Note: the PDK is modified. The flow below ran on ASAP7 with modified .lib files, in which the cells' delays, pin capacitances and power were randomly rescaled. The results are therefore not those of the original ASAP7. The other PDK files (.lef, .gds, wire RC) are unchanged.

## src/rtl/m3_step_rate_ctrl.sv

```systemverilog
// Commutation step sequencer with ramped step period and power level.
// Drives step index, step strobe, period and power to the PWM path.
module m3_step_rate_ctrl #(
  parameter int PERIOD_W    = 22,
  parameter int PERIOD_MAX  = 4000000,
  parameter int PERIOD_MIN  = 40,
  parameter int RAMP_SHIFT  = 4,
  parameter int STEPS       = 12,
  parameter int STEP_W      = 4,
  parameter int POWER_W     = 8,
  parameter int POWER_MAX   = 255,
  parameter int POWER_INIT  = 64,
  parameter int POWER_DELTA = 8
) (
  input  logic                clkI,
  input  logic                rstI,
  input  logic                m3startI,
  input  logic                m3forceStopI,
  input  logic                m3invRotateI,
  input  logic                m3freqINCi,
  input  logic                m3freqDECi,
  input  logic                m3powerINCi,
  input  logic                m3powerDECi,
  output logic [STEP_W-1:0]   stepO,
  output logic                stepValidO,
  output logic                runO,
  output logic [PERIOD_W-1:0] periodO,
  output logic [POWER_W-1:0]  powerO
);

  typedef enum logic [1:0] {
    IDLE,
    RUN,
    STOPPING
  } state_e;

  localparam logic [PERIOD_W-1:0] PMAX =
    PERIOD_W'(PERIOD_MAX);
  localparam logic [PERIOD_W-1:0] PMIN =
    PERIOD_W'(PERIOD_MIN);
  localparam logic [PERIOD_W:0] PMAX_X =
    (PERIOD_W+1)'(PERIOD_MAX);
  localparam logic [PERIOD_W:0] PMIN_X =
    (PERIOD_W+1)'(PERIOD_MIN);
  localparam logic [POWER_W-1:0] WMAX =
    POWER_W'(POWER_MAX);
  localparam logic [POWER_W-1:0] WINIT =
    POWER_W'(POWER_INIT);
  localparam logic [POWER_W-1:0] WDELTA =
    POWER_W'(POWER_DELTA);
  localparam logic [POWER_W:0] WMAX_X =
    (POWER_W+1)'(POWER_MAX);
  localparam logic [STEP_W-1:0] SLAST =
    STEP_W'(STEPS-1);

  state_e              state_q, state_d;
  logic [STEP_W-1:0]   step_q, step_d;
  logic                valid_q, valid_d;
  logic [PERIOD_W-1:0] period_q, period_d;
  logic [PERIOD_W-1:0] remain_q, remain_d;
  logic [POWER_W-1:0]  power_q, power_d;
  logic                done_q, done_d;

  logic [PERIOD_W-1:0] delta;
  logic [PERIOD_W:0]   p_up, p_lo;
  logic [PERIOD_W-1:0] p_slow, p_fast;
  logic [POWER_W:0]    w_up;
  logic [POWER_W-1:0]  w_inc, w_dec;
  logic [STEP_W-1:0]   s_fwd, s_rev;
  logic                tick, idle_go;

  always_comb begin
    delta = period_q >> RAMP_SHIFT;
    if (delta == '0) delta = PERIOD_W'(1);
    p_up = {1'b0, period_q} + {1'b0, delta};
    p_lo = PMIN_X + {1'b0, delta};
    p_slow = (p_up > PMAX_X) ? PMAX
           : p_up[PERIOD_W-1:0];
    p_fast = ({1'b0, period_q} < p_lo) ? PMIN
           : period_q - delta;
    w_up = {1'b0, power_q} + {1'b0, WDELTA};
    w_inc = (w_up > WMAX_X) ? WMAX
          : w_up[POWER_W-1:0];
    w_dec = (power_q < WDELTA) ? '0
          : power_q - WDELTA;
    s_fwd = (step_q == SLAST) ? '0
          : step_q + STEP_W'(1);
    s_rev = (step_q == '0) ? SLAST
          : step_q - STEP_W'(1);
  end

  assign tick = (remain_q == PERIOD_W'(1));
  assign idle_go = m3forceStopI ||
    (state_q == STOPPING && done_q);

  always_comb begin
    state_d  = state_q;
    step_d   = step_q;
    valid_d  = 1'b0;
    period_d = period_q;
    remain_d = remain_q;
    power_d  = power_q;
    done_d   = 1'b0;
    unique case (state_q)
      IDLE: begin
        if (m3startI) begin
          state_d  = RUN;
          step_d   = '0;
          valid_d  = 1'b1;
          remain_d = period_q;
          power_d  = WINIT;
        end
      end
      RUN, STOPPING: begin
        remain_d = remain_q - PERIOD_W'(1);
        if (tick) begin
          step_d   = m3invRotateI ? s_rev : s_fwd;
          valid_d  = 1'b1;
          remain_d = period_q;
        end
        if (m3powerINCi && !m3powerDECi)
          power_d = w_inc;
        else if (m3powerDECi && !m3powerINCi)
          power_d = w_dec;
        if (state_q == RUN) begin
          if (m3freqINCi && !m3freqDECi)
            period_d = p_fast;
          else if (m3freqDECi && !m3freqINCi)
            period_d = p_slow;
          if (!m3startI) state_d = STOPPING;
        end else begin
          // decel: stretch period at each advance
          if (tick) begin
            period_d = p_slow;
            remain_d = p_slow;
            done_d   = (period_q == PMAX);
          end
          if (m3startI) state_d = RUN;
        end
      end
      default: state_d = IDLE;
    endcase
    if (idle_go) begin
      state_d  = IDLE;
      step_d   = '0;
      valid_d  = 1'b0;
      period_d = PMAX;
      remain_d = PMAX;
      power_d  = '0;
      done_d   = 1'b0;
    end
  end

  always_ff @(posedge clkI) begin
    if (rstI) begin
      state_q  <= IDLE;
      step_q   <= '0;
      valid_q  <= 1'b0;
      period_q <= PMAX;
      remain_q <= PMAX;
      power_q  <= '0;
      done_q   <= 1'b0;
    end else begin
      state_q  <= state_d;
      step_q   <= step_d;
      valid_q  <= valid_d;
      period_q <= period_d;
      remain_q <= remain_d;
      power_q  <= power_d;
      done_q   <= done_d;
    end
  end

  assign stepO      = step_q;
  assign stepValidO = valid_q;
  assign runO       = (state_q != IDLE);
  assign periodO    = period_q;
  assign powerO     = power_q;

endmodule

```

## config.mk

```make
export PLATFORM = asap7
export DESIGN_NAME = m3_step_rate_ctrl
export DESIGN_NICKNAME = d
export VERILOG_FILES = /design/src/rtl/m3_step_rate_ctrl.sv
export SDC_FILE = /design/constraint.sdc
export NUM_CORES = 1
export LEC_CHECK = 0
export ABC_AREA = 1
export BUFFER_PORTS_ARGS = -buffer_cell BUFx3_ASAP7_75t_R
export CORE_MARGIN = 1.5
export CORE_UTILIZATION = 35
export CORNER = TC
export CTS_CLUSTER_DIAMETER = 30
export DETAILED_ROUTE_END_ITERATION = 8
export PLACE_DENSITY = 0.63
export SLEW_MARGIN = 10
export SYNTH_ARGS = -nofsm -noshare
export SYNTH_HDL_FRONTEND = slang
export SYNTH_SLANG_ARGS = --single-unit
export TC_NLDM_LIB_FILES = /design/modified/asap7sc7p5t_AO_RVT_TT_nldm_211120.lib /design/modified/asap7sc7p5t_INVBUF_RVT_TT_nldm_220122.lib /design/modified/asap7sc7p5t_OA_RVT_TT_nldm_211120.lib /design/modified/asap7sc7p5t_SIMPLE_RVT_TT_nldm_211120.lib /design/modified/asap7sc7p5t_SEQ_RVT_TT_nldm_220123.lib
```

## constraint.sdc

```tcl
# times in ps, capacitances in fF
create_clock -name clkI -period 2300 [get_ports clkI]
set_clock_uncertainty 20 [all_clocks]
set_input_delay 115 -clock clkI [delete_from_list [all_inputs] [get_ports clkI]]
set_output_delay 115 -clock clkI [all_outputs]
set_load 2 [all_outputs]
```

## asap7_excerpts/config.mk

```make
# From asap7/config.mk (excerpt)
# A value set with ?= is a default, which the design's own settings replace.
export DONT_USE_CELLS          = *x1p*_ASAP7* *xp*_ASAP7*
export DONT_USE_CELLS          += SDF* ICG*
export IO_PLACER_H             ?= M4
export IO_PLACER_V             ?= M5
export MIN_ROUTING_LAYER       ?= M2
export MIN_CLK_ROUTING_LAYER   ?= M4
export MAX_ROUTING_LAYER       ?= M7
```

## asap7_excerpts/tech.lef

```lef
# From asap7/lef/asap7_tech_1x_201209.lef (excerpt)
LAYER M1
  TYPE ROUTING ;
  DIRECTION VERTICAL ;
  PITCH 0.036 ;
  WIDTH 0.018 ;
END M1
LAYER M2
  TYPE ROUTING ;
  DIRECTION HORIZONTAL ;
  WIDTH 0.018 ;
  PITCH 0.045 0.036 ;
END M2
LAYER M3
  TYPE ROUTING ;
  DIRECTION VERTICAL ;
  PITCH 0.036 ;
  WIDTH 0.018 ;
END M3
LAYER M4
  TYPE ROUTING ;
  DIRECTION HORIZONTAL ;
  PITCH 0.048 ;
  WIDTH 0.024 ;
END M4
LAYER M5
  TYPE ROUTING ;
  DIRECTION VERTICAL ;
  PITCH 0.048 ;
  WIDTH 0.024 ;
END M5
LAYER M6
  TYPE ROUTING ;
  DIRECTION HORIZONTAL ;
  PITCH 0.064 ;
  WIDTH 0.032 ;
END M6
LAYER M7
  TYPE ROUTING ;
  DIRECTION VERTICAL ;
  PITCH 0.064 ;
  WIDTH 0.032 ;
  TYPE ROUTING ;
  DIRECTION VERTICAL ;
END M7
# From asap7/lef/asap7sc7p5t_28_R_1x_220121a.lef (excerpt)
SITE asap7sc7p5t
  CLASS CORE ;
  SIZE 0.054 BY 0.270 ;
END asap7sc7p5t
```

## asap7_excerpts/setRC.tcl

```tcl
# From asap7/setRC.tcl (excerpt)
# Resistance in kohm and capacitance in fF, per um of wire. Final timing uses extracted values instead.
set_layer_rc -layer M2 -resistance 4.62311E-02 -capacitance 1.84542E-01
set_layer_rc -layer M3 -resistance 3.63251E-02 -capacitance 1.53955E-01
set_layer_rc -layer M4 -resistance 2.03083E-02 -capacitance 1.89434E-01
set_layer_rc -layer M5 -resistance 1.93005E-02 -capacitance 1.71593E-01
set_layer_rc -layer M6 -resistance 1.18619E-02 -capacitance 1.76146E-01
set_layer_rc -layer M7 -resistance 1.25311E-02 -capacitance 1.47030E-01
set_wire_rc -signal -resistance 3.23151E-02 -capacitance 1.73323E-01
set_wire_rc -clock -resistance 5.13971E-02 -capacitance 1.44549E-01
```

## asap7_excerpts/modified/cells.lib

```liberty
/* modified .lib (not the original values) */
/* Excerpt of the modified library that the flow read. It holds, for a selection of cell families,
   the type with the most total area after synthesis. Some cells of the worst setup path after
   synthesis are included. Some of that path's arcs have their delay table, with only the index
   points near the path's slews and loads. Where several tables fit an arc's edges, the slowest sets
   its delay; tables that set no delay on this path are left out. The other tables are samples, cut
   to their first index points. Units and nominal conditions, the same in each file, are given once.
   Everything else is left out. */
/* /design/modified/asap7sc7p5t_AO_RVT_TT_nldm_211120.lib (modified) */
library (asap7sc7p5t_AO_RVT_TT_nldm_211120) {
  delay_model : table_lookup;
  capacitive_load_unit (1,ff);
  leakage_power_unit : "1pW";
  time_unit : "1ps";
  voltage_unit : "1V";
  input_threshold_pct_fall : 50;
  input_threshold_pct_rise : 50;
  nom_voltage : 0.7;
  output_threshold_pct_fall : 50;
  output_threshold_pct_rise : 50;
  slew_lower_threshold_pct_fall : 10;
  slew_lower_threshold_pct_rise : 10;
  slew_upper_threshold_pct_fall : 90;
  slew_upper_threshold_pct_rise : 90;
  lu_table_template (delay_template_7x7_x1) {
    variable_1 : input_net_transition;
    variable_2 : total_output_net_capacitance;
  }
  power_lut_template (power_template_7x7_x1) {
    variable_1 : input_transition_time;
    variable_2 : total_output_net_capacitance;
  }
  cell (AO21x1_ASAP7_75t_R) {
    area : 0.08748;
    leakage_power () {
      value : 97.0664;
    }
    pin (Y) {
      direction : output;
      function : "(A1 * A2) + (B)";
      timing () {
        related_pin : "A1";
        timing_sense : positive_unate;
        timing_type : combinational;
        cell_rise (delay_template_7x7_x1) {
          index_1 ("40, 80, 160");
          index_2 ("0.72, 1.44, 2.88");
          values ( \
            "44.3267, 50.747, 62.4194", \
            "52.8499, 59.4625, 71.3163", \
            "64.659, 71.6172, 83.6326" \
          );
        }
      }
      internal_power () {
        related_pin : "B";
        when : "(!A1 * !A2)";
        rise_power (power_template_7x7_x1) {
          index_1 ("5, 10");
          index_2 ("0.72, 1.44, 2.88");
          values ( \
            "0.0909648, 0.0946134, 0.0976005", \
            "0.0872208, 0.0906633, 0.0937602" \
          );
        }
      }
    }
    pin (A1) {
      direction : input;
      capacitance : 0.611627;
    }
    pin (A2) {
      direction : input;
      capacitance : 0.627022;
    }
    pin (B) {
      direction : input;
      capacitance : 0.627811;
    }
  }
}
/* /design/modified/asap7sc7p5t_INVBUF_RVT_TT_nldm_220122.lib (modified) */
library (asap7sc7p5t_INVBUF_RVT_TT_nldm_211120) {
  lu_table_template (delay_template_7x7_x1) {
    variable_1 : input_net_transition;
    variable_2 : total_output_net_capacitance;
  }
  cell (BUFx2_ASAP7_75t_R) {
    area : 0.0729;
    leakage_power () {
      value : 121.419;
    }
    pin (Y) {
      direction : output;
      function : "A";
    }
    pin (A) {
      direction : input;
      capacitance : 0.630449;
    }
  }
  cell (BUFx6f_ASAP7_75t_R) {
    area : 0.1458;
    pin (Y) {
      direction : output;
      function : "A";
      timing () {
        related_pin : "A";
        timing_sense : positive_unate;
        timing_type : combinational;
        cell_fall (delay_template_7x7_x1) {
          index_1 ("40, 80");
          index_2 ("11.52, 23.04");
          values ( \
            "63.9869, 76.8995", \
            "80.5537, 93.8007" \
          );
        }
      }
    }
    pin (A) {
      direction : input;
      capacitance : 1.41939;
    }
  }
  cell (INVx1_ASAP7_75t_R) {
    area : 0.04374;
    leakage_power () {
      value : 35.2996;
    }
    pin (Y) {
      direction : output;
      function : "!A";
      timing () {
        related_pin : "A";
        timing_sense : negative_unate;
        timing_type : combinational;
        cell_rise (delay_template_7x7_x1) {
          index_1 ("40, 80, 160");
          index_2 ("0.72, 1.44, 2.88");
          values ( \
            "21.809, 28.7711, 39.2482", \
            "29.3065, 39.0914, 53.8496", \
            "39.7056, 53.2435, 73.7548" \
          );
        }
      }
    }
    pin (A) {
      direction : input;
      capacitance : 0.737714;
    }
  }
}
/* /design/modified/asap7sc7p5t_OA_RVT_TT_nldm_211120.lib (modified) */
library (asap7sc7p5t_OA_RVT_TT_nldm_211120) {
  lu_table_template (delay_template_7x7_x1) {
    variable_1 : input_net_transition;
    variable_2 : total_output_net_capacitance;
  }
  cell (OAI21x1_ASAP7_75t_R) {
    area : 0.11664;
    leakage_power () {
      value : 95.2578;
    }
    pin (Y) {
      direction : output;
      function : "(!A1 * !A2) + (!B)";
      timing () {
        related_pin : "A2";
        timing_sense : negative_unate;
        timing_type : combinational;
        cell_rise (delay_template_7x7_x1) {
          index_1 ("10, 20, 40, 80");
          index_2 ("1.44, 2.88, 5.76");
          values ( \
            "26.8896, 37.3389, 58.0299", \
            "31.8361, 42.2838, 62.9929", \
            "39.612, 51.6304, 72.8804", \
            "50.5981, 65.7179, 90.8433" \
          );
        }
      }
    }
    pin (A1) {
      direction : input;
      capacitance : 1.24589;
    }
    pin (A2) {
      direction : input;
      capacitance : 1.0668;
    }
    pin (B) {
      direction : input;
      capacitance : 1.40077;
    }
  }
}
/* /design/modified/asap7sc7p5t_SIMPLE_RVT_TT_nldm_211120.lib (modified) */
library (asap7sc7p5t_SIMPLE_RVT_TT_nldm_211120) {
  lu_table_template (delay_template_7x7_x1) {
    variable_1 : input_net_transition;
    variable_2 : total_output_net_capacitance;
  }
  power_lut_template (power_template_7x7_x1) {
    variable_1 : input_transition_time;
    variable_2 : total_output_net_capacitance;
  }
  cell (AND2x2_ASAP7_75t_R) {
    area : 0.08748;
    leakage_power () {
      value : 76.3909;
    }
    pin (Y) {
      direction : output;
      function : "(A * B)";
      timing () {
        related_pin : "A";
        timing_sense : positive_unate;
        timing_type : combinational;
        cell_rise (delay_template_7x7_x1) {
          index_1 ("5, 10");
          index_2 ("1.44, 2.88");
          values ( \
            "31.0021, 36.7189", \
            "32.9346, 38.6342" \
          );
        }
      }
    }
    pin (A) {
      direction : input;
      capacitance : 0.396327;
    }
    pin (B) {
      direction : input;
      capacitance : 0.431584;
    }
  }
  cell (FAx1_ASAP7_75t_R) {
    area : 0.20412;
    leakage_power () {
      value : 178.239;
    }
    pin (CON) {
      direction : output;
      function : "(!A * !B) + (!A * !CI) + (!B * !CI)";
      timing () {
        related_pin : "CI";
        timing_sense : negative_unate;
        timing_type : combinational;
        when : "(!A * B)";
        cell_rise (delay_template_7x7_x1) {
          index_1 ("40, 80, 160");
          index_2 ("1.44, 2.88, 5.76");
          values ( \
            "66.1861, 87.4278, 129.559", \
            "86.7878, 112.016, 154.529", \
            "114.489, 148.257, 202.269" \
          );
        }
      }
    }
    pin (SN) {
      direction : output;
      function : "(A * B * !CI) + (A * !B * CI) + (!A * B * CI) + (!A * !B * !CI)";
    }
    pin (A) {
      direction : input;
      capacitance : 1.88177;
    }
    pin (B) {
      direction : input;
      capacitance : 2.05661;
    }
    pin (CI) {
      direction : input;
      capacitance : 1.53929;
    }
  }
  cell (NAND2x1_ASAP7_75t_R) {
    area : 0.08748;
    leakage_power () {
      value : 43.793;
    }
    pin (Y) {
      direction : output;
      function : "(!A) + (!B)";
      timing () {
        related_pin : "A";
        timing_sense : negative_unate;
        timing_type : combinational;
        cell_fall (delay_template_7x7_x1) {
          index_1 ("10, 20, 40");
          index_2 ("0.72, 1.44, 2.88");
          values ( \
            "13.4829, 16.7391, 23.1152", \
            "16.2742, 20.1056, 26.9092", \
            "20.2303, 24.9529, 32.9059" \
          );
        }
      }
    }
    pin (A) {
      direction : input;
      capacitance : 1.13871;
    }
    pin (B) {
      direction : input;
      capacitance : 1.13888;
    }
  }
  cell (NOR2x1_ASAP7_75t_R) {
    area : 0.08748;
    leakage_power () {
      value : 42.6727;
    }
    pin (Y) {
      direction : output;
      function : "(!A * !B)";
      internal_power () {
        related_pin : "B";
        rise_power (power_template_7x7_x1) {
          index_1 ("5, 10, 20");
          index_2 ("0.72, 1.44, 2.88");
          values ( \
            "0.241766, 0.246504, 0.249909", \
            "0.234101, 0.241392, 0.243414", \
            "0.228838, 0.232723, 0.237039" \
          );
        }
      }
    }
    pin (A) {
      direction : input;
      capacitance : 0.981333;
    }
    pin (B) {
      direction : input;
      capacitance : 0.996836;
    }
  }
  cell (NOR3x1_ASAP7_75t_R) {
    area : 0.16038;
    pin (Y) {
      direction : output;
      function : "(!A * !B * !C)";
      timing () {
        related_pin : "A";
        timing_sense : negative_unate;
        timing_type : combinational;
        cell_fall (delay_template_7x7_x1) {
          index_1 ("40, 80, 160");
          index_2 ("1.44, 2.88");
          values ( \
            "33.2473, 43.4701", \
            "44.2236, 57.8708", \
            "59.6197, 78.2614" \
          );
        }
      }
    }
    pin (A) {
      direction : input;
      capacitance : 1.28952;
    }
    pin (B) {
      direction : input;
      capacitance : 1.25265;
    }
    pin (C) {
      direction : input;
      capacitance : 1.2105;
    }
  }
  cell (OR3x1_ASAP7_75t_R) {
    area : 0.08748;
    leakage_power () {
      value : 75.0777;
    }
    pin (Y) {
      direction : output;
      function : "(A) + (B) + (C)";
      timing () {
        related_pin : "C";
        timing_sense : positive_unate;
        timing_type : combinational;
        cell_rise (delay_template_7x7_x1) {
          index_1 ("40, 80");
          index_2 ("0.72, 1.44, 2.88, 5.76");
          values ( \
            "29.3198, 33.2159, 40.5525, 54.8381", \
            "36.8032, 40.7501, 47.9532, 62.4701" \
          );
        }
      }
    }
    pin (A) {
      direction : input;
      capacitance : 0.733471;
    }
    pin (B) {
      direction : input;
      capacitance : 0.685797;
    }
    pin (C) {
      direction : input;
      capacitance : 0.686152;
    }
  }
  cell (XOR2x2_ASAP7_75t_R) {
    area : 0.16038;
    leakage_power () {
      value : 107.683;
    }
    pin (Y) {
      direction : output;
      function : "(A * !B) + (!A * B)";
      timing () {
        related_pin : "A";
        timing_sense : negative_unate;
        timing_type : combinational;
        when : "B";
        cell_rise (delay_template_7x7_x1) {
          index_1 ("10, 20, 40");
          index_2 ("1.44, 2.88, 5.76");
          values ( \
            "65.5683, 72.9498, 85.6015", \
            "71.885, 79.1877, 91.8177", \
            "81.9369, 89.3126, 101.952" \
          );
        }
      }
    }
    pin (A) {
      direction : input;
      capacitance : 1.13263;
    }
    pin (B) {
      direction : input;
      capacitance : 1.1956;
    }
  }
}
/* /design/modified/asap7sc7p5t_SEQ_RVT_TT_nldm_220123.lib (modified) */
library (asap7sc7p5t_SEQ_RVT_TT_nldm_220123) {
  lu_table_template (delay_template_7x7) {
    variable_1 : input_net_transition;
    variable_2 : total_output_net_capacitance;
  }
  power_lut_template (passive_power_template_7x1) {
    variable_1 : input_transition_time;
  }
  cell (DFFHQNx1_ASAP7_75t_R) {
    area : 0.2916;
    leakage_power () {
      value : 174.6;
    }
    pin (QN) {
      direction : output;
      function : "IQN";
      timing () {
        related_pin : "CLK";
        timing_sense : non_unate;
        timing_type : rising_edge;
        cell_fall (delay_template_7x7) {
          index_1 ("5, 10");
          index_2 ("1.44, 2.88, 5.76");
          values ( \
            "68.8556, 80.1651, 97.0648", \
            "71.2184, 82.529, 99.4293" \
          );
        }
      }
    }
    pin (CLK) {
      direction : input;
      capacitance : 0.427262;
      internal_power () {
        when : "(!D * !QN)";
        fall_power (passive_power_template_7x1) {
          index_1 ("5, 10, 20");
          values ( \
            "0.378732, 0.376467, 0.372574" \
          );
        }
      }
    }
    pin (D) {
      direction : input;
      capacitance : 0.50294;
    }
    ff (IQN,IQNN) {
      clocked_on : "CLK";
      next_state : "!D";
    }
  }
}
```

(results with the modified .lib)
After elaboration in Yosys (flattened, before gate mapping):

Cells that the tools add are included.

* flip-flop bits (word level): 60

* reductions and logical operators: 23
* muxes and demuxes: 31
* bitwise operators: 2
* equal/unequal tests: 10
* $add $sub $neg: 8
* order comparisons: 4

Operators with widths (count)
* $mux W22: 10
* $pmux W22 S2: 1
* $mux W8: 5
* $add A22 B18 Y23: 1
* $gt A23 B22 Y1 const B: 1
* $eq A22 B1 Y1 const B: 1
* $eq A22 B22 Y1 const B: 1
* $logic_not A22 Y1: 1
* $lt A22 B19 Y1: 1
* $sub A22 B1 Y22 const B: 1
* $sub A22 B18 Y22: 1
* $mux W4: 5
* $add A6 B18 Y19 const A: 1
* $mux W18: 1
* $pmux W8 S2: 1
* $add A8 B4 Y9 const B: 1
* $gt A9 B8 Y1 const B: 1
* $reduce_and A3 Y1: 3
* $lt A8 B4 Y1 const B: 1
* $pmux W4 S2: 1
* $sub A8 B4 Y8 const B: 1
* $mux W2: 3
* $ne A3 B3 Y1 const B: 2
* $reduce_bool A2 Y1: 3
* 19 further kinds: 30

Logic depth before layout (Yosys ltp):

* word-level depth: 8
* mapped depth: 26
* gate-level depth less buffers: 25

Worst setup path after synthesis:

Ideal clock, no wire load.

* path type: reg-to-reg
* start point: register period_q[8] (netlist: periodO[8])
* end point: register remain_q[5]
* required time: 2253.7 ps
* period minus slack after synthesis: 1216.2 ps
* library setup time: 26.3 ps
* arrival: 1169.9 ps
* cell stages (with the launch flop): 24
* path slack: 1083.8 ps
* path through: DFFHQNx1 -> BUFx2 -> NAND2x1 -> OR3x1 -> NOR3x1 -> OAI21x1 -> INVx1 -> FAx1 -> INVx1 -> AOI21x1 -> NOR3x1 -> INVx1 -> AO21x1 -> NAND2x1 -> XOR2x2 -> NOR2x1 -> NAND2x1 -> NOR2x1 -> NOR2x2 -> NOR2x2 -> BUFx6f -> NOR3x1 -> OAI21x1 -> AOI21x1

* longest elaborated chain between the ends: 8

Ends and longest elaborated chain
* start, declared: line 59 `logic [PERIOD_W-1:0] period_q, period_d;`
* start signal, assigned: line 167 `period_q <= period_d;`
* $logic_not A22 Y1: line 74 `if (delta == '0) delta = PERIOD_W'(1);`
* $mux W18: line 74
* $add A22 B18 Y23 *: line 75 `p_up = {1'b0, period_q} + {1'b0, delta};`
* $gt A23 B22 Y1: line 77 `p_slow = (p_up > PMAX_X) ? PMAX`
* $mux W22 *: line 77
* $mux W22 *: line 133 `if (tick) begin`
* $mux W22 *: line 125 `if (state_q == RUN) begin`
* $pmux W22 S2 *: line 104 `unique case (state_q)`
* end signal, assigned: line 168 `remain_q <= remain_d;`
* end, declared: line 60 `logic [PERIOD_W-1:0] remain_q, remain_d;`

Every way passes the cells marked *; elsewhere a longest branch is shown, timed or not.
A chain may end at the register's enable or synchronous reset.

Final worst setup path:

* start point: register period_q[7] (netlist: periodO[7])
* end point: register period_q[20] (netlist: periodO[20])

* longest elaborated chain between the ends: 8
* elaborated cells between the ends (all ways): 13
* classes of those cells: add/sub: 3; order compare: 2; mux: 7; reduce/logical: 1

Ends and longest elaborated chain
* $logic_not A22 Y1: line 74
* $mux W18: line 74
* $add A22 B18 Y23: line 75
* $gt A23 B22 Y1: line 77
* $mux W22: line 77
* $mux W22: line 128 `else if (m3freqDECi && !m3freqINCi)`
* $mux W22: line 126 `if (m3freqINCi && !m3freqDECi)`
* $mux W22 *: line 125

Every way passes the cells marked *; elsewhere a longest branch is shown, timed or not. The select of a mux whose other input is x is not followed.

Cells and area after synthesis, for the excerpt's cell types:

Instances and area
* DFFHQNx1: count 58, area of all instances 16.913 sq um
* NOR2x1: count 111, area of all instances 9.710 sq um
* AO21x1: count 104, area of all instances 9.098 sq um
* NAND2x1: count 84, area of all instances 7.348 sq um
* OAI21x1: count 57, area of all instances 6.648 sq um
* INVx1: count 150, area of all instances 6.561 sq um
* OR3x1: count 73, area of all instances 6.386 sq um
* XOR2x2: count 30, area of all instances 4.811 sq um
* AND2x2: count 47, area of all instances 4.112 sq um
* NOR3x1: count 24, area of all instances 3.849 sq um
* BUFx2: count 25, area of all instances 1.822 sq um
* BUFx6f: count 8, area of all instances 1.166 sq um
* FAx1: count 4, area of all instances 0.816 sq um
* types not in the excerpt (28): count 231, area of all instances 26.477 sq um
* all cells: count 1006, area of all instances 105.720 sq um

Cell delays on the worst setup path before layout:

Ideal clock, no wire load.

* path type: reg-to-reg
* launch clock arrival: 0.0 ps

Arc by arc
* DFFHQNx1: timing arc CLK -> QN, transitions rise -> fall, input transition 0.0 ps, fanout 5, load capacitance 4.33 fF, cell delay 86.3 ps, arrival at the output 86.3 ps
* BUFx2: timing arc A -> Y, transitions fall -> fall, input transition 60.0 ps, fanout 10, load capacitance 9.05 fF, cell delay 93.6 ps, arrival at the output 179.9 ps
* NAND2x1: timing arc A -> Y, transitions fall -> rise, input transition 67.7 ps, fanout 1, load capacitance 0.67 fF, cell delay 40.4 ps, arrival at the output 220.3 ps
* OR3x1: timing arc C -> Y, transitions rise -> rise, input transition 40.2 ps, fanout 2, load capacitance 2.20 fF, cell delay 37.1 ps, arrival at the output 257.5 ps
* NOR3x1: timing arc B -> Y, transitions rise -> fall, input transition 28.3 ps, fanout 1, load capacitance 1.07 fF, cell delay 30.0 ps, arrival at the output 287.4 ps
* OAI21x1: timing arc A2 -> Y, transitions fall -> rise, input transition 35.5 ps, fanout 4, load capacitance 3.83 fF, cell delay 56.5 ps, arrival at the output 343.9 ps
* INVx1: timing arc A -> Y, transitions rise -> fall, input transition 107.9 ps, fanout 1, load capacitance 1.54 fF, cell delay 37.6 ps, arrival at the output 381.6 ps
* FAx1: timing arc CI -> CON, transitions fall -> rise, input transition 44.3 ps, fanout 2, load capacitance 1.68 fF, cell delay 72.0 ps, arrival at the output 453.6 ps
* INVx1: timing arc A -> Y, transitions rise -> fall, input transition 115.5 ps, fanout 4, load capacitance 3.24 fF, cell delay 55.9 ps, arrival at the output 509.5 ps
* AOI21x1: timing arc A1 -> Y, transitions fall -> rise, input transition 64.3 ps, fanout 3, load capacitance 2.72 fF, cell delay 58.2 ps, arrival at the output 567.7 ps
* NOR3x1: timing arc A -> Y, transitions rise -> fall, input transition 71.9 ps, fanout 2, load capacitance 1.72 fF, cell delay 44.5 ps, arrival at the output 612.2 ps
* INVx1: timing arc A -> Y, transitions fall -> rise, input transition 45.8 ps, fanout 3, load capacitance 2.15 fF, cell delay 35.8 ps, arrival at the output 648.0 ps
* AO21x1: timing arc A1 -> Y, transitions rise -> rise, input transition 41.9 ps, fanout 1, load capacitance 1.14 fF, cell delay 48.5 ps, arrival at the output 696.5 ps
* NAND2x1: timing arc A -> Y, transitions rise -> fall, input transition 30.6 ps, fanout 1, load capacitance 1.13 fF, cell delay 20.8 ps, arrival at the output 717.3 ps
* XOR2x2: timing arc A -> Y, transitions fall -> rise, input transition 30.8 ps, fanout 3, load capacitance 3.33 fF, cell delay 86.6 ps, arrival at the output 803.9 ps
* NOR2x1: timing arc A -> Y, transitions rise -> fall, input transition 41.4 ps, fanout 1, load capacitance 1.10 fF, cell delay 32.2 ps, arrival at the output 836.1 ps
* NAND2x1: timing arc A -> Y, transitions fall -> rise, input transition 32.2 ps, fanout 2, load capacitance 2.10 fF, cell delay 39.3 ps, arrival at the output 875.5 ps
* NOR2x1: timing arc A -> Y, transitions rise -> fall, input transition 45.3 ps, fanout 3, load capacitance 3.26 fF, cell delay 48.5 ps, arrival at the output 924.0 ps
* NOR2x2: timing arc A -> Y, transitions fall -> rise, input transition 53.9 ps, fanout 2, load capacitance 2.44 fF, cell delay 33.1 ps, arrival at the output 957.0 ps
* NOR2x2: timing arc B -> Y, transitions rise -> fall, input transition 41.3 ps, fanout 6, load capacitance 8.80 fF, cell delay 50.7 ps, arrival at the output 1007.8 ps
* BUFx6f: timing arc A -> Y, transitions fall -> fall, input transition 64.4 ps, fanout 10, load capacitance 12.86 fF, cell delay 75.6 ps, arrival at the output 1083.4 ps
* NOR3x1: timing arc A -> Y, transitions fall -> rise, input transition 40.0 ps, fanout 1, load capacitance 1.07 fF, cell delay 28.8 ps, arrival at the output 1112.2 ps
* OAI21x1: timing arc A2 -> Y, transitions rise -> fall, input transition 39.1 ps, fanout 1, load capacitance 1.06 fF, cell delay 28.3 ps, arrival at the output 1140.5 ps
* AOI21x1: timing arc A2 -> Y, transitions fall -> rise, input transition 33.5 ps, fanout 1, load capacitance 0.50 fF, cell delay 29.4 ps, arrival at the output 1169.9 ps

* arrival: 1169.9 ps
* required time: 2253.7 ps
* path slack: 1083.8 ps

(results with the modified .lib)
==> impl_metrics.yaml <==
final_layout:
  final_cell_mix: "INVx1, NOR2x1, AO21x1, NAND2x1, OR3x1"
  drive_gt1_share_pct: 22.5
  final_nets: 1042
  final_core_util_pct: 38.0
  fin_cells: 1160
  n_antenna_cell: 0
  final_area_sq_um: 112
  fillers: 1563
  syn2layout_area_growth_pct: 6.05
  multi_input_area_sq_um: 77.9
  regArea_sq_um: 16.9
  final_common_cell: "INVx1"
floorplan:
  initial_core_util_pct: 35.9
  io_pins: 45
  die_x_microns: 20.4
  coreArea_sq_um: 295
  die_area_sq_um: 415
  rows: 63
  fp.dieH_microns: 20.4
worst_setup_path:
  crit_arrival_ps: 1504
  critPathKind: "register to register"
  critPathLaunchType: "register"
  cp_max_fo: 24
  end_kind: "register"
  required_ps: 2388
grt:
  grt_pass1_wl_microns: 4160
  grt_overflow_total: 0
  grt_pass1_vias: 7720
  track_usage_pct: 7.92
  grt_max_degree: 47
detailed_routing:
  wire_per_inst_microns: 2.36
  viasPerCell: 7.53
  m4_length_microns: 328
  vias: 8734
  route.m3.wl_microns: 1280
  drtAntennaViolNets: 0
  drc_errors: 0
  top_layer: "M5"
  routedLengthm2_microns: 1100
  drt_iter0_drc: 119
  wl_microns: 2740
  first_pass_iters: 4
synthesis:
  synth-seq-area-share_pct: 16.0
  avgSynthCellArea_sq_um: 0.105
  synth_nets: 1019
  ys.warnings.count: 1
  synth_top_flop_cell: "DFFHQNx1"
  syn_inst: 1006
  ys_ff_latch: 58
  synthArstFlopShare_pct: 0
  syn_area_sq_um: 106
  synth_cell_type_count: 41
timing:
  slew_headroom_pct: 22.8
  slew_viol_final: 0
  worst_pin_slew_ps: 247
  fmax_mhz: 706
  post-route-period-util_pct: 61.6
  setup_slack_ps: 884
  timing.hold.ws_ps: 36.4
  tns_ps: 0
  hold_viol: 0
  post-route-min-period_ps: 1416
  setup-violations-final: 0
  rsz0062_at_grt: "no"
job:
  cap_violations: 0
cts:
  cts.path.max_buffers: 2
  cts_buffers: 9
  cts_tree: "done"
  cts.sinks: 58
  cts-root-buf: "BUFx4"
  cts.reportedPaths.clkPinSlew_ps: 41
  htreeDepth: 3
  ctsResizeCount: 0
  clkLatencyLatePin_ps: 137
placement:
  gp_congestion: 0.582
  place_hpwl_microns: 2140
  dp_cells: 1143
  dp_slack_ps: 910
  io_buffers: 44
  place_area_sq_um: 110
outcome:
  outcome: "finished, final reports clean"
worst_hold_path:
  worst_hold_path_type: "primary input to register"
power:
  finalPower_uw: 51.2
  peakVddDrop_mv: 0.278
  p_leak_nw: 77.0
  p_per_area_nw_per_um2: 457
-- flip-flops by register name, summed over array words and instances (netlist names) --
register,cells
periodO,22
remain_q,22
stepO,4
state_q,2
stepValidO,1
done_q,1
powerO,6
-- critical path, stage by stage (launching register included) --
cell and delay (ps):
DFFHQNx1 151, NAND2x1 56, NOR2x1 34, NAND2x1 41
NOR3x1 33, OAI21x1 61, INVx1 41, FAx1 77
INVx1 63, AOI21x1 65, NOR3x1 48, INVx1 39
AO21x1 53, NAND2x1 23, XOR2x2 78, AOI21x1 40
NOR2x1 35, OAI21x1 55, NOR2x2 39, NOR2x2 121
INVx3 70, NAND2x1 62, AOI21x1 37, OAI21x1 41
-- synthesized netlist by cell type, types with 30 or more instances --
master    count  area share, %
DFFHQNx1     58             16
OR3x1        73            6.0
NOR2x1      111            9.2
NAND2x1      84            7.0
AND2x2       47            3.9
OA21x2       37            3.6
XOR2x2       30            4.6
INVx1       150            6.2
OAI21x1      57            6.3
AO21x1      104            8.6
AOI21x1      60            6.6
-- where the power goes --
part / switching, mW / leakage, nW / internal [mW]
Sequential: 0.000638 / 9.62 / 0.0199
Combinational: 0.00712 / 65.4 / 0.00335
Clock: 0.0119 / 2.00 / 0.00825
-- area by class of cell --
type | count | share of cell area, %
Inverter | 158 | 6.33
Multi-Input combinational cell | 749 | 69.5
Sequential cell | 58 | 15.1
Timing Repair Buffer | 53 | 4.17
Tap cell | 126 | 3.28
Clock inverter | 1 | 0.0650
Clock buffer | 15 | 1.56
-- per-layer routing --
metal	global-route usage, %	vias up
M7	0	-
M6	0	0
M5	0.812	0
M4	1.83	36
M3	15.5	545
M2	20.1	4760
M1	-	3393
-- cells by family after synthesis --
family                   after synthesis  synth area share, %
AO/OA/AOI/OAI                        295                 29.8
XOR/XNOR                              31                 4.70
adder cells (fa/ha/maj)                8                 1.27
buffers and inverters                199                 10.3
flip-flops                            58                 16.0
AND/OR/NAND/NOR                      415                 37.9
-- path summary, 6_finish.rpt --
path / end / slack [ps] / depth (start not counted) / start
min reg2reg: remain_q[6] / 82 / 2 / remain_q[6]
max: periodO[20] / 884 / 23 / periodO[7]
max reg2reg: periodO[20] / 884 / 23 / periodO[7]
min: state_q[1] / 36 / 4 / m3startI
-- timing repair --
action / in CTS / in global routing
hold buffers: 1 / 0
hold endpoints to repair: 1 / 0
setup endpoints to repair: 0 / 0
setup buffers: 0 / 0
Note: power is estimated with default switching activity, not from simulation.
